===== src/rtl/branch_unit_pkg.sv =====
// branch_unit_pkg: shared constants for the branch unit.
//   JMP_*   : JMPX mode codes
//   CC_SEL_*: CC_SELECTX flag select codes
//   OFS_*   : PC_OFFSETX encodings (PC offset mux select)
//   BASE_*  : PC_BASEX encodings (PC base mux select)
package branch_unit_pkg;

  // JMPX modes
  localparam logic [2:0] JMP_ABS_REG  = 3'd0;
  localparam logic [2:0] JMP_ABS_HERE = 3'd1;
  localparam logic [2:0] JMP_IND_REG  = 3'd2;
  localparam logic [2:0] JMP_REL_HERE = 3'd3;
  localparam logic [2:0] JMP_CALL_ABS = 3'd4;
  localparam logic [2:0] JMP_CALL_REL = 3'd5;
  localparam logic [2:0] JMP_RET      = 3'd6;
  localparam logic [2:0] JMP_NONE     = 3'd7;

  // CC_SELECTX flag selects
  localparam logic [1:0] CC_SEL_Z = 2'd0;
  localparam logic [1:0] CC_SEL_C = 2'd1;
  localparam logic [1:0] CC_SEL_P = 2'd2;
  localparam logic [1:0] CC_SEL_S = 2'd3;

  // PC offset mux selects
  localparam logic [1:0] OFS_PLUS2  = 2'd0;
  localparam logic [1:0] OFS_DIN    = 2'd1;
  localparam logic [1:0] OFS_RS_TOP = 2'd2;

  // PC base mux selects
  localparam logic [1:0] BASE_PC_A = 2'd0;
  localparam logic [1:0] BASE_ZERO = 2'd1;

endpackage


===== src/rtl/branch_unit_return_stack.sv =====
// return_stack: circular return-address stack with sticky error flags.
//   clk, rst_n  : clock, async active-low reset
//   push        : write push_data as new top (overwrites oldest when full)
//   pop         : pop request; on an empty stack it only raises unf
//   push_data   : address to push
//   flag_clr    : clear ovf/unf (a same-cycle new error keeps the flag set)
//   top         : top entry, 0 when empty
//   count       : valid entries, saturating 0..RS_DEPTH
//   ovf, unf    : sticky overflow / underflow
module return_stack
  import branch_unit_pkg::*;
#(
  parameter int ADDR_W   = 16,
  parameter int RS_DEPTH = 8
) (
  input  logic                        clk,
  input  logic                        rst_n,
  input  logic                        push,
  input  logic                        pop,
  input  logic [ADDR_W-1:0]           push_data,
  input  logic                        flag_clr,
  output logic [ADDR_W-1:0]           top,
  output logic [$clog2(RS_DEPTH):0]   count,
  output logic                        ovf,
  output logic                        unf
);

  localparam int PTR_W = $clog2(RS_DEPTH);
  localparam int CNT_W = PTR_W + 1;

  // Storage is not reset: entries outside count are never visible on top.
  logic [ADDR_W-1:0] mem_q [RS_DEPTH];

  // sp_q is the next write slot; the top entry lives at sp_q-1.
  logic [PTR_W-1:0] sp_q, sp_d;
  logic [CNT_W-1:0] cnt_q, cnt_d;
  logic             ovf_q, ovf_d;
  logic             unf_q, unf_d;
  logic             full, empty, ovf_set, unf_set;

  assign full  = (cnt_q == CNT_W'(RS_DEPTH));
  assign empty = (cnt_q == '0);

  always_comb begin
    sp_d    = sp_q;
    cnt_d   = cnt_q;
    ovf_set = 1'b0;
    unf_set = 1'b0;
    if (push) begin
      // Pointer wraps modulo RS_DEPTH; when full the oldest slot is reused.
      sp_d = sp_q + PTR_W'(1);
      if (full) ovf_set = 1'b1;
      else      cnt_d   = cnt_q + CNT_W'(1);
    end else if (pop) begin
      if (empty) begin
        unf_set = 1'b1;
      end else begin
        sp_d  = sp_q - PTR_W'(1);
        cnt_d = cnt_q - CNT_W'(1);
      end
    end
    ovf_d = (ovf_q & ~flag_clr) | ovf_set;
    unf_d = (unf_q & ~flag_clr) | unf_set;
  end

  always_ff @(posedge clk or negedge rst_n) begin
    if (!rst_n) begin
      sp_q  <= '0;
      cnt_q <= '0;
      ovf_q <= 1'b0;
      unf_q <= 1'b0;
    end else begin
      sp_q  <= sp_d;
      cnt_q <= cnt_d;
      ovf_q <= ovf_d;
      unf_q <= unf_d;
    end
  end

  always_ff @(posedge clk) begin
    if (push) mem_q[sp_q] <= push_data;
  end

  assign top   = empty ? '0 : mem_q[sp_q - PTR_W'(1)];
  assign count = cnt_q;
  assign ovf   = ovf_q;
  assign unf   = unf_q;

endmodule


===== src/rtl/branch_unit.sv =====
// branch_unit: condition evaluation, PC mux select decode and return stack.
//   CLK, RESETN             : clock, async active-low reset
//   CC_ZERO/CARRY/PARITY/SIGN: ALU flags
//   CC_SELECTX/INVERTX/APPLYX: flag select, invert, make-conditional
//   JMPX, BR_EN             : branch mode, execute strobe
//   PC_A                    : current instruction address
//   FLAG_CLR                : clear sticky stack errors
//   PC_OFFSETX, PC_BASEX    : PC offset/base mux selects (combinational)
//   RS_TOP, RS_COUNT        : stack top entry and occupancy
//   RS_OVF, RS_UNF          : sticky stack errors
//   TAKEN                   : registered taken-branch indication
module branch_unit
  import branch_unit_pkg::*;
#(
  parameter int ADDR_W   = 16,
  parameter int RS_DEPTH = 8
) (
  input  logic                        CLK,
  input  logic                        RESETN,
  input  logic                        CC_ZERO,
  input  logic                        CC_CARRY,
  input  logic                        CC_PARITY,
  input  logic                        CC_SIGN,
  input  logic [1:0]                  CC_SELECTX,
  input  logic                        CC_INVERTX,
  input  logic                        CC_APPLYX,
  input  logic [2:0]                  JMPX,
  input  logic                        BR_EN,
  input  logic [ADDR_W-1:0]           PC_A,
  input  logic                        FLAG_CLR,
  output logic [1:0]                  PC_OFFSETX,
  output logic [1:0]                  PC_BASEX,
  output logic [ADDR_W-1:0]           RS_TOP,
  output logic [$clog2(RS_DEPTH):0]   RS_COUNT,
  output logic                        RS_OVF,
  output logic                        RS_UNF,
  output logic                        TAKEN
);

  logic cc, cond, taken, push, pop_req;
  logic taken_q, taken_d;
  logic rs_empty;

  always_comb begin
    case (CC_SELECTX)
      CC_SEL_Z: cc = CC_ZERO;
      CC_SEL_C: cc = CC_CARRY;
      CC_SEL_P: cc = CC_PARITY;
      default:  cc = CC_SIGN;
    endcase
  end

  assign cond     = ~CC_APPLYX | (cc ^ CC_INVERTX);
  assign rs_empty = (RS_COUNT == '0);

  always_comb begin
    PC_OFFSETX = OFS_PLUS2;
    PC_BASEX   = BASE_PC_A;
    taken      = 1'b0;
    push       = 1'b0;
    pop_req    = 1'b0;
    if (BR_EN && cond) begin
      case (JMPX)
        JMP_ABS_REG, JMP_ABS_HERE, JMP_IND_REG: begin
          PC_OFFSETX = OFS_DIN;
          PC_BASEX   = BASE_ZERO;
          taken      = 1'b1;
        end
        JMP_CALL_ABS: begin
          PC_OFFSETX = OFS_DIN;
          PC_BASEX   = BASE_ZERO;
          taken      = 1'b1;
          push       = 1'b1;
        end
        JMP_REL_HERE: begin
          PC_OFFSETX = OFS_DIN;
          taken      = 1'b1;
        end
        JMP_CALL_REL: begin
          PC_OFFSETX = OFS_DIN;
          taken      = 1'b1;
          push       = 1'b1;
        end
        JMP_RET: begin
          // The pop request still goes to the stack when empty so it can
          // flag underflow; the branch itself falls through.
          pop_req = 1'b1;
          if (!rs_empty) begin
            PC_OFFSETX = OFS_RS_TOP;
            PC_BASEX   = BASE_ZERO;
            taken      = 1'b1;
          end
        end
        default: ;
      endcase
    end
  end

  assign taken_d = taken;

  always_ff @(posedge CLK or negedge RESETN) begin
    if (!RESETN) taken_q <= 1'b0;
    else         taken_q <= taken_d;
  end

  assign TAKEN = taken_q;

  return_stack #(
    .ADDR_W   (ADDR_W),
    .RS_DEPTH (RS_DEPTH)
  ) u_rs (
    .clk       (CLK),
    .rst_n     (RESETN),
    .push      (push),
    .pop       (pop_req),
    .push_data (PC_A + ADDR_W'(2)),
    .flag_clr  (FLAG_CLR),
    .top       (RS_TOP),
    .count     (RS_COUNT),
    .ovf       (RS_OVF),
    .unf       (RS_UNF)
  );

endmodule


===== config.mk =====
export PLATFORM = ihp-sg13g2
export DESIGN_NAME = branch_unit
export DESIGN_NICKNAME = d
export VERILOG_FILES = /design/src/rtl/branch_unit_pkg.sv /design/src/rtl/branch_unit_return_stack.sv /design/src/rtl/branch_unit.sv
export SDC_FILE = /design/constraint.sdc
export NUM_CORES = 1
export LEC_CHECK = 0
export ABC_AREA = 0
export BUFFER_PORTS_ARGS = -buffer_cell sg13g2_buf_2
export CAP_MARGIN = 5
export CORE_AREA = 20 20 187 190
export DETAILED_ROUTE_END_ITERATION = 10
export DIE_AREA = 0 0 207 210
export PLACE_DENSITY = 0.65
export SYNTH_ARGS = -nofsm -noshare
export SYNTH_HDL_FRONTEND = slang
export SYNTH_SLANG_ARGS = --single-unit

===== constraint.sdc =====
create_clock -name CLK -period 3.1 [get_ports CLK]
set_input_delay 0.465 -clock CLK [delete_from_list [all_inputs] [get_ports CLK]]
set_output_delay 0.465 -clock CLK [all_outputs]
set_load 0.02 [all_outputs]

==> results of run 1 <==
==> routing by layer <==
layer   vias to the layer above  global-route usage [%]  wire [um]
Metal1                     2294                       -          -
Metal2                     2015                    16.8      11800
Metal3                       43                    12.1      10500
Metal4                        0                       0        186
Metal5                        -                       0          0
==> cell type report <==
class | count | area [um2] | share of cell area [%]
tie | 129 | 936 | 6.17
inverter | 7 | 38.1 | 0.251
multi-input combinational | 313 | 5100 | 33.6
timing repair buffer | 94 | 795 | 5.23
clock buffer | 49 | 1500 | 9.91
sequential | 138 | 6760 | 44.5
clock inverter | 10 | 54.4 | 0.358
==> critical path, delay by kind of cell, from the launching register on <==
kind	cells	cell delay [ns]
muxes	2	0.48
and+or+nand+nor	1	0.09
DFF	1	0.25
buffers and inverters	3	0.64
==> worst min-delay path by stage <==
stage	start	depth (start not counted)	to
2_1_floorplan	u_rs.mem_q[0][12]$_DFFE_PP_	1	u_rs.mem_q[0][12]$_DFFE_PP_
3_3_place_gp	u_rs.ovf$_DFF_PN0_	2	u_rs.ovf$_DFF_PN0_
3_5_place_dp	u_rs.ovf$_DFF_PN0_	2	u_rs.ovf$_DFF_PN0_
4_1_cts	RESETN	1	u_rs.unf$_DFF_PN0_
5_1_grt	RESETN	1	u_rs.ovf$_DFF_PN0_
6_report	RESETN	1	u_rs.unf$_DFF_PN0_
==> synthesized netlist by cell type <==
cell and number:
xor2_1 5, nand2_1 26, nor2_1 6, a21o_1 1, tiehi 1, and2_1 4, nand2b_1 22, nand3_1 7
nor4_1 6, o21ai_1 9, nor2b_1 3, nor3_1 6, or2_1 2, mux2_1 133, tielo 1, buf_8 3
nand3b_1 3, buf_1 21, a21oi_1 19, or3_1 1, nor2b_2 1, a22oi_1 1, nand4_1 7, or4_1 3
buf_4 5, nor3_2 1, dfrbpq_1 138, inv_1 7, buf_2 12, a221oi_1 1, mux4_1 32, xnor2_1 14
==> logic make-up after synthesis <==
| logic type | count (synthesis) | share of synthesized area [%] |
|---|---|---|
| buffers and inverters | 48 | 3.60 |
| AO/OA/AOI/OAI | 31 | 2.37 |
| other | 2 | 0.118 |
| AND/OR/NAND/NOR | 98 | 7.28 |
| XOR/XNOR | 19 | 2.24 |
| multiplexers | 165 | 29.5 |
| flip-flops | 138 | 54.9 |
==> cell usage in the layout (no fill, tap or decap), types with 2 or more instances in the layout <==
master | Yosys | routed
a21oi_1 | 19 | 19
nand2b_1 | 22 | 22
nand3b_1 | 3 | 3
nand4_1 | 7 | 7
and2_1 | 4 | 4
nor3_1 | 6 | 6
dfrbpq_1 | 138 | 138
tiehi | 1 | 128
buf_2 | 12 | 58
buf_8 | 3 | 33
xor2_1 | 5 | 5
or4_1 | 3 | 3
inv_1 | 7 | 17
nand3_1 | 7 | 7
nand2_1 | 26 | 26
mux2_1 | 133 | 133
mux4_1 | 32 | 32
buf_16 | 0 | 16
or2_1 | 2 | 2
xnor2_1 | 14 | 14
nor2b_1 | 3 | 3
buf_1 | 21 | 35
nor4_1 | 6 | 6
o21ai_1 | 9 | 9
nor2_1 | 6 | 6
==> sequential cells by signal, summed over array words and instances (netlist names) <==
register,count
TAKEN,1
u_rs.sp_q,3
u_rs.mem_q,128
u_rs.ovf,1
u_rs.unf,1
u_rs.count,4
==> power by group <==
group	internal, mW	total (mW)	switching, mW
Combinational	1.08	1.83	0.753
Clock	1.54	2.20	0.664
Sequential	3.37	3.64	0.268
Total	5.99	7.68	1.68
==> metrics by stage <==
stage	util (%)	instances	setup WS (ns)	cell area (um2)
2_1_floorplan	-	628	1.30	13200
3_3_place_gp	49.2	681	0.846	13600
3_5_place_dp	49.2	681	0.824	13600
4_1_cts	54.8	740	0.743	15200
5_1_grt	54.8	740	0.649	15200
6_report	54.8	740	0.801	15200
==> metrics.yaml, run 1 <==
syn-mean-instance-area_um2: 24.6
run_status: "finished, violations left"
cts.path.max_buffers: 3
synth.yosys.warnings: 1
post_cts.repair.setup_buffers: 0
synth_top_area_share_pct: 54.9
worst-r2r-cell-count: 5
die_area_um2: 43500
maxClockFrequency_mhz: 435
tritoncts: "built"
final_layout_size_suffix_gt1_share_pct: 14.9
drc_violation_count_after_routing: 0
crit_path_end: "RS_TOP[2]"
failed_checks: "fanout limit"
power-per-cell-area_nw_per_um2: 506
ioPinCount: 58
whs_ns: 0.280
synthCells: 501
fp-row-count: 44
cp_cell_sequence: "buf_1, buf_1, mux4_1, mux2_1, nor2b_1, buf_2"
holdBufCountCts: 0
largest_net_degree_at_the_start_of_global_routing: 17
detail_route.iter0.violations: 165
crit_type: "flop to primary output"
post_synth_instance_area_um2: 12300
max_fanout_violation_count: 1
route.vias.total: 4352
final.period_utilization_pct: 74.2
reg2reg_from: "u_rs.sp_q[2]$_DFFE_PN0P_"
place.port_buffers: 56
endpoint_kind: "primary output"
layout.nets: 763
min_path_type: "input pin to asynchronous set/reset pin"
crit_slowest_cell: "buf_1"
ys_seq_area_share_pct: 54.9
crit_path_max_fanout: 8
cts_repair_resize_count: 0
wire_length_of_the_first_global_routing_pass_um: 34600
rsz0062_at_grt: "no"
diodes: 0
finalCriticalPeriod_ns: 2.30
via_per_inst: 5.88
cts_made_buffers: 49
finalMaxSlewViolations: 0
vias_in_the_first_global_route: 4814
flop2flop_setup_slack_ns: 1.37
relSlewSlack_pct: 77.4
final_antenna_net_count: 0
ys_ff_latch: 138
area_growth_syn_to_layout_pct: 23.3
fillers: 1447
worst_slew_pin_slew_ns: 0.568
drt-wirelength-per-cell_um: 30.4
power.ir.vdd_worst_uv: 14800
worstPathArrival_ns: 1.83
power.leakage_nw: 883
drtPass1Iterations: 5
globalRouteTotalUtil_pct: 7.10
insertion_delay_ns: 0.37
cts_htree_levels: 5
post-synth-top-area-cell: "dfrbpq_1"
initial_antenna_violation_count: 0
total_power_mw: 7.68
critical-path-max-stage-delay_ns: 0.34
taps: 0
die_w_um: 207
dp_hpwl_um: 16200
reg2reg_to: "u_rs.mem_q[0][11]$_DFFE_PP_"
ctsRootBufferMaster: "buf_8"
synth.distinct_cells: 32
clkSinkCount: 138
hold_viol: 0
die_h_um: 210
critical-path-top-cell-by-count: "buf_1"
gr-total-overflow: 0
finalSetupViolations: 0
critPathLaunch: "u_rs.sp_q[0]$_DFFE_PN0P_"
worstSetupStartpointType: "flop"
worstPathRequired_ns: 2.63
drv_cap: 0
setup-tns-final_ns: 0
final.setup_skew_ns: 0.00502
gp_routability_congestion: 0.501
wl_um: 22500
clk_transition_reported_paths_ns: 0.02
synthTopCellsByArea: "dfrbpq_1 (55%), mux2_1 (20%), mux4_1 (9.9%), xnor2_1 (1.7%), nand2b_1 (1.6%)"
core_um2: 27700
initial_utilization_pct: 44.5
Note: power is estimated with default switching activity, not from simulation.
==> run 2, diff against run 1 <==
Clock period 3.1 ns to 2.2 ns, I/O delays scaled along.
==> run 2 against run 1 <==
The flow still finishes with violations (fanout limit). Via count rose by 0.37%. Critical path depth shrank 1. Count of clock-buffer cells in the layout stayed put. Sequential cell count unchanged. Combinational power is 42% higher. Power up 41%. Non-clock buffer count up 6. Clock power rose by 40%. Clock skew barely moved. Routed wire length increased by 0.67%. Setup slack got worse by 0.62 ns. First-iteration DRC count rose by 15%. Largest cell class unchanged. Highest routed layer unchanged.
==> metrics.yaml, run 2 (synthesis gave the netlist of run 1 again) <==
global_route.peak_usage_layer: "Metal2"  # unchanged
commonest_cells_after_routing_fill_and_taps_aside: "dfrbpq_1 (138), mux2_1 (133), tiehi (128), buf_2 (72), buf_8 (33)"  # was dfrbpq_1 (138), mux2_1 (133), tiehi (128), buf_2 (58), buf_1 (35)
timing.critical_path.max_delay_family: "flip-flops"  # was buffers and inverters
finalSetupViolations: 0  # unchanged
die_area_um2: 43500  # unchanged
cts_made_buffers: 49  # unchanged
final.setup_skew_ns: 0.00521  # was 0.00502 ns
initial_antenna_violation_count: 0  # unchanged
drc_violation_count_after_routing: 0  # unchanged
metal2_usage_pct: 16.8  # about the same
failed_checks: "fanout limit"  # unchanged
setup-tns-final_ns: 0  # unchanged
diodes: 0  # unchanged
cts_htree_levels: 5  # unchanged
max_fanout_violation_count: 1  # unchanged
relSlewSlack_pct: 81.9  # was 77.4%
rsz0062_at_grt: "no"  # unchanged
insertion_delay_ns: 0.37  # about the same
final_layout_size_suffix_gt1_share_pct: 16.6  # was 14.9%
net-switching-power_mw: 2.37  # was 1.68 mW
worst_slew_pin_slew_ns: 0.454  # was 0.568 ns
min_path_type: "input pin to asynchronous set/reset pin"  # unchanged
metal3_usage_pct: 12.3  # was 12.1%
clkSinkCount: 138  # unchanged
crit_slowest_cell: "dfrbpq_1"  # was buf_1
crit_type: "flop to primary output"  # unchanged
seq_power_share_pct: 47.5  # was 47.4%
maxClockFrequency_mhz: 495
most_frequent_standard_cell_in_the_layout_excluding_fill_and_tap_cells: "dfrbpq_1"  # unchanged
layout.nets: 769  # was 763
drv_cap: 0  # unchanged
via_per_inst: 5.86  # was 5.88
initial_utilization_pct: 44.5  # unchanged
largest_register_ffs: 128  # unchanged
drt-wirelength-per-cell_um: 30.4  # about the same
gr-usage-metal4_pct: 0  # unchanged
die_h_um: 210  # unchanged
gp_routability_congestion: 0.499  # was 0.501
cts.path.max_buffers: 3  # unchanged
dp_hpwl_um: 16300  # was 16200 um
power.ir.vdd_worst_uv: 4440  # was 14800 uV
critical-path-max-stage-delay_ns: 0.36  # was 0.34 ns
finalCriticalPeriod_ns: 2.02
vias_in_the_first_global_route: 4936  # was 4814
globalRouteTotalUtil_pct: 7.18  # was 7.10%
final.period_utilization_pct: 91.9
worstPathRequired_ns: 1.87  # was 2.63 ns
endpoint_kind: "primary output"  # unchanged
route.vias.total: 4368  # was 4352
taps: 0  # unchanged
hold_viol: 0  # unchanged
power.leakage_nw: 881  # was 883 nW
internal-power_mw: 8.45  # was 5.99 mW
ioPinCount: 58  # unchanged
comb_power_share_pct: 23.9  # about the same
fillers: 1450  # was 1447
cp_cell_sequence: "or2_1, xnor2_1, mux2_1, nor2b_1, buf_2"  # was buf_1, buf_1, mux4_1, mux2_1, nor2b_1, buf_2
largest_net_degree_at_the_start_of_global_routing: 17  # unchanged
finalMaxSlewViolations: 0  # unchanged
gr-total-overflow: 0  # unchanged
wl_um: 22700  # was 22500 um
dp_worst_setup_slack_ns: 0.177  # was 0.824 ns
place.port_buffers: 56  # unchanged
fp-row-count: 44  # unchanged
power-per-cell-area_nw_per_um2: 709  # was 506 nW/um2
fin_ws_ns: 0.179  # was 0.801 ns
crit_buf_inv: 1  # was 3
worstSetupStartpointType: "flop"  # unchanged
core_um2: 27700  # unchanged
whs_ns: 0.140  # was 0.280 ns
post_cts.repair.setup_buffers: 0  # unchanged
die_w_um: 207  # unchanged
run_status: "finished, violations left"  # unchanged
drtPass1Iterations: 4  # was 5
wire_length_of_the_first_global_routing_pass_um: 35000  # was 34600 um
max_flop_register: "u_rs.mem_q"  # unchanged
crit_path_max_fanout: 8  # unchanged
tritoncts: "built"  # unchanged
detail_route.iter0.violations: 189  # was 165
p_clk_share_pct: 28.6  # was 28.7%
clk_transition_reported_paths_ns: 0.02  # about the same
ctsRootBufferMaster: "buf_8"  # unchanged
switching_share_pct: 21.9  # about the same
worstPathArrival_ns: 1.69  # was 1.83 ns
area_growth_syn_to_layout_pct: 23.9  # was 23.3%
final_antenna_net_count: 0  # unchanged
## run 2: cell count changes in the layout (fill, tap and decap cells not counted)
cell and delta:
buf_1 -7, buf_2 +14, nor4_2 +1, buf_4 -1, nor4_1 -1
## run 2: area by class of cell
class,instances,area (um2),area share (%)
tie cells,129,936,6.14
clock buffers,49,1500,9.86
multi-input cells,313,5110,33.5
repair buffers,100,856,5.61
clock inverters,10,54.4,0.357
inverters,7,38.1,0.250
flip-flops and latches,138,6760,44.3
## run 2: stage by stage
stage	power [mW]	cell area, um2	instances	utilization [%]
finish	10.8	15300	746	55.1
global route	11.3	15300	746	55.1
CTS	10.9	15200	746	55.0
detailed placement	7.78	13700	687	49.4
global placement	7.73	13700	687	49.4
floorplan	7.03	13200	628	-
## run 2: power by group through the flow
stage	combinational (mW)	sequential, mW	clock, mW
2_1_floorplan	2.03	5.00	0
3_3_place_gp	2.58	5.15	0
3_5_place_dp	2.60	5.18	0
4_1_cts	2.62	5.15	3.12
5_1_grt	2.81	5.23	3.24
6_report	2.59	5.14	3.09
## run 2: worst paths after layout
kind | startpoint | endpoint | slack, ns | depth (start not counted)
worst max register to register | u_rs.sp_q[1]$_DFFE_PN0P_ | u_rs.mem_q[7][12]$_DFFE_PP_ | 0.41 | 5
worst min-delay path | RESETN | u_rs.unf$_DFF_PN0_ | 0.14 | 1
worst max-delay path | u_rs.sp_q[1]$_DFFE_PN0P_ | RS_TOP[2] | 0.18 | 5
worst min register to register | u_rs.unf$_DFF_PN0_ | u_rs.unf$_DFF_PN0_ | 0.29 | 2
max in group asynchronous | RESETN | u_rs.sp_q[0]$_DFFE_PN0P_ | 1.74 | 2
min in group CLK | FLAG_CLR | u_rs.unf$_DFF_PN0_ | 0.16 | 3
## run 2: timing repair
action,in CTS,in global routing
gates resized for setup,0,1
hold buffers,0,0
endpoints found under the setup margin,0,2
## run 2: worst reg2reg max path: cells and delay by family, from the launching register on
family                 cells  stage delay, ns
DFF                        1            0.36
muxes                      1            0.19
and+or+nand+nor            2            0.60
buffers and inverters      2            0.52
## run 2: layer usage
metal,share of wire [%],wire [um]
Metal2,51,11700
Metal3,48,10900
Metal4,0.58,132
Metal5,0,0
==> run 3, diff against run 2 <==
Settings changed: ABC_AREA 0 to 1, CORE_AREA 20 20 187 190 to 20 20 169 172, DIE_AREA 0 0 207 210 to 0 0 189 192, PLACE_DENSITY 0.65 to 0.77.
==> run 3 against run 2 <==
The flow still finishes with violations (fanout limit). Clock skew up 0.022 ns. Sequential power up 2%. Design area down 0.48%. Hold slack better by 0.016 ns. Register-to-register slack better by 0.17 ns. Power up 1.7%. Count of clock-buffer cells in the layout unchanged. Clock power about the same. Synthesized area down 2.8%. Critical path depth up 3. Largest cell class unchanged.
==> metrics.yaml, run 3 <==
drtPass1Iterations: 5  # was 4
power-per-cell-area_nw_per_um2: 724  # was 709 nW/um2
syn-mean-instance-area_um2: 16.1  # was 24.6 um2
hold_viol: 0  # unchanged
finalSetupViolations: 0  # unchanged
final.period_utilization_pct: 93.3  # was 91.9%
die_h_um: 192  # was 210 um
rsz0062_at_grt: "no"  # unchanged
instances_no_fill: 1016  # was 746
drc_violation_count_after_routing: 0  # unchanged
drv_cap: 0  # unchanged
endpoint_kind: "primary output"  # unchanged
worstPathArrival_ns: 1.72  # was 1.69 ns
via_per_inst: 5.67  # was 5.86
finish.utilization_pct: 69.2  # was 55.1%
wire_length_of_the_first_global_routing_pass_um: 37800  # was 35000 um
ys_seq_area_share_pct: 56.5  # was 54.9%
synthTopCellsByArea: "dfrbpq_1 (56%), o21ai_1 (11%), nand2_1 (9.2%), a21oi_1 (3.3%), nor2_1 (2.8%)"  # was dfrbpq_1 (55%), mux2_1 (20%), mux4_1 (9.9%), xnor2_1 (1.7%), nand2b_1 (1.6%)
relSlewSlack_pct: 83.9  # was 81.9%
final_antenna_net_count: 0  # unchanged
clk_transition_reported_paths_ns: 0.03  # was 0.02 ns
globalRouteTotalUtil_pct: 9.01  # was 7.18%
crit_slowest_cell: "dfrbpq_2"  # was dfrbpq_1
route.vias.total: 5758  # was 4368
tritoncts: "built"  # unchanged
fin_ws_ns: 0.148  # was 0.179 ns
wl_um: 23900  # was 22700 um
layout.nets: 1039  # was 769
cts.path.max_buffers: 3  # unchanged
cp_cell_sequence: "inv_2, nor2_1, buf_1, buf_2, a22oi_1, and3_1, nor3_1, buf_2"  # was or2_1, xnor2_1, mux2_1, nor2b_1, buf_2
gr-total-overflow: 0  # unchanged
max_fanout_violation_count: 1  # unchanged
worst_slew_pin_slew_ns: 0.403  # was 0.454 ns
synth.distinct_cells: 30  # was 32
final.setup_skew_ns: 0.0273  # was 0.00521 ns
detail_route.iter0.violations: 317  # was 189
finalCriticalPeriod_ns: 2.05  # was 2.02 ns
gp_routability_congestion: 0.500  # was 0.499
failed_checks: "fanout limit"  # unchanged
insertion_delay_ns: 0.38  # was 0.37 ns
crit_type: "flop to primary output"  # unchanged
cts_htree_levels: 5  # unchanged
most_frequent_standard_cell_in_the_layout_excluding_fill_and_tap_cells: "nand2_1"  # was dfrbpq_1
synthCells: 742  # was 501
stdcell_area_um2: 15200  # was 15300 um2
fp-row-count: 39  # was 44
run_status: "finished, violations left"  # unchanged
commonest_cells_after_routing_fill_and_taps_aside: "nand2_1 (151), o21ai_1 (150), dfrbpq_1 (136), tiehi (128), buf_2 (70)"  # was dfrbpq_1 (138), mux2_1 (133), tiehi (128), buf_2 (72), buf_8 (33)
diodes: 0  # unchanged
area_growth_syn_to_layout_pct: 26.9  # was 23.9%
critical-path-top-cell-by-count: "buf_2"
post-synth-top-area-cell: "dfrbpq_1"  # unchanged
largest_register_ffs: 128  # unchanged
dp_worst_setup_slack_ns: 0.0782  # was 0.177 ns
clkSinkCount: 138  # unchanged
worstSetupStartpointType: "flop"  # unchanged
synth.yosys.warnings: 1  # unchanged
die_w_um: 189  # was 207 um
die_area_um2: 36300  # was 43500 um2
min_path_type: "input pin to asynchronous set/reset pin"  # unchanged
synth_ff_type: "dfrbpq_1"  # unchanged
initial_antenna_violation_count: 0  # unchanged
largest_net_degree_at_the_start_of_global_routing: 17  # unchanged
place.detailed.instances: 957  # was 687
worstPathRequired_ns: 1.87  # about the same
ioPinCount: 58  # unchanged
critical-path-max-stage-delay_ns: 0.23  # was 0.36 ns
maxClockFrequency_mhz: 487  # was 495 MHz
final_layout_size_suffix_gt1_share_pct: 13.7  # was 16.6%
placement.cell_area_um2: 13600  # was 13700 um2
max_flop_register: "u_rs.mem_q"  # unchanged
post_cts.repair.setup_buffers: 0  # unchanged
ctsRootBufferMaster: "buf_8"  # unchanged
setup-tns-final_ns: 0  # unchanged
drt-wirelength-per-cell_um: 23.6  # was 30.4 um
power.leakage_nw: 514  # was 881 nW
flop2flop_setup_slack_ns: 0.58  # was 0.41 ns
post-synth-top-count-cell: "nand2_1"  # was dfrbpq_1
power.ir.vdd_worst_uv: 22700  # was 4440 uV
cts_made_buffers: 49  # unchanged
fillers: 1073  # was 1450
crit_path_max_fanout: 7  # was 8
finalMaxSlewViolations: 0  # unchanged
vias_in_the_first_global_route: 5753  # was 4936
dp_hpwl_um: 18000  # was 16300 um
synth_top_area_share_pct: 56.5  # was 54.9%
holdBufCountCts: 0  # unchanged
ys_ff_latch: 138  # unchanged
post_synth_instance_area_um2: 12000  # was 12300 um2
yosys-top-cells-count: "nand2_1 (151), o21ai_1 (150), dfrbpq_1 (138)"  # was dfrbpq_1 (138), mux2_1 (133), mux4_1 (32)
taps: 0  # unchanged
place.port_buffers: 56  # unchanged
core_um2: 21900  # was 27700 um2
initial_utilization_pct: 54.6  # was 44.5%
==> run 3: layer usage <==
| layer | vias up | share of wire (%) | global-route usage (%) | routed length [um] |
|---|---|---|---|---|
| Metal5 | - | 0 | 0 | 0 |
| Metal4 | 0 | 3.8 | 0 | 900 |
| Metal3 | 149 | 43 | 13.9 | 10300 |
| Metal2 | 2591 | 53 | 23.2 | 12700 |
| Metal1 | 3018 | - | - | - |
==> run 3: final timing paths <==
kind,startpoint,to,cells after the start
max reg2reg,u_rs.sp_q[0]$_DFFE_PN0P_,u_rs.mem_q[7][5]$_DFFE_PP_,8
max in group asynchronous,RESETN,u_rs.unf$_DFF_PN0_,2
min in group CLK,FLAG_CLR,u_rs.unf$_DFF_PN0_,4
min reg2reg,u_rs.mem_q[6][5]$_DFFE_PP_,u_rs.mem_q[6][5]$_DFFE_PP_,2
min,RESETN,u_rs.count[0]$_DFFE_PN0P_,1
max,u_rs.sp_q[0]$_DFFE_PN0P_,RS_TOP[2],8
==> run 3: power breakdown <==
group,switching (mW),internal [mW],total (mW)
logic,1.64,1.02,2.66
clock network,0.915,2.17,3.08
registers,0.399,4.86,5.25
total,2.96,8.04,11.0
==> run 3: cell type report <==
| class | instances | area (um2) | area share, % |
|---|---|---|---|
| clock buffer | 49 | 1500 | 9.91 |
| clock inverter | 10 | 54.4 | 0.358 |
| inverter | 55 | 312 | 2.06 |
| multi-input combinational | 505 | 4530 | 29.8 |
| sequential | 138 | 6760 | 44.5 |
| tie | 129 | 936 | 6.17 |
| timing repair buffer | 130 | 1090 | 7.15 |
==> run 3: kinds of logic (layout without fill, tap and decap cells) <==
group / after synthesis / count (layout) / synth area share, %
and+or+nand+nor: 257 / 257 / 16.9
AOI/OAI and AO/OA: 229 / 229 / 18.6
DFF: 138 / 138 / 56.5
buffers and inverters: 97 / 244 / 5.59
xor gates and xnor gates: 19 / 19 / 2.30
other: 2 / 129 / 0.121
==> run 3: timing repair <==
item / CTS / global route
pin swaps: 0 / 1
resized for setup: 3 / 11
setup endpoints to repair: 10 / 15
gates cloned: 0 / 0
==> run 3: critical path, delay by kind of cell (launching register included) <==
family | cells | cell delay [ns]
DFF | 1 | 0.23
and+or+nand+nor | 3 | 0.42
AOI/OAI and AO/OA | 1 | 0.09
buffers and inverters | 4 | 0.60
==> run 3: through the flow <==
| step | power [mW] | hold slack (ns) |
|---|---|---|
| 2_1_floorplan | 6.86 | 0.266 |
| 3_3_place_gp | 7.81 | 0.277 |
| 3_5_place_dp | 7.90 | 0.281 |
| 4_1_cts | 11.0 | 0.149 |
| 5_1_grt | 11.5 | 0.0953 |
| 6_report | 11.0 | 0.156 |
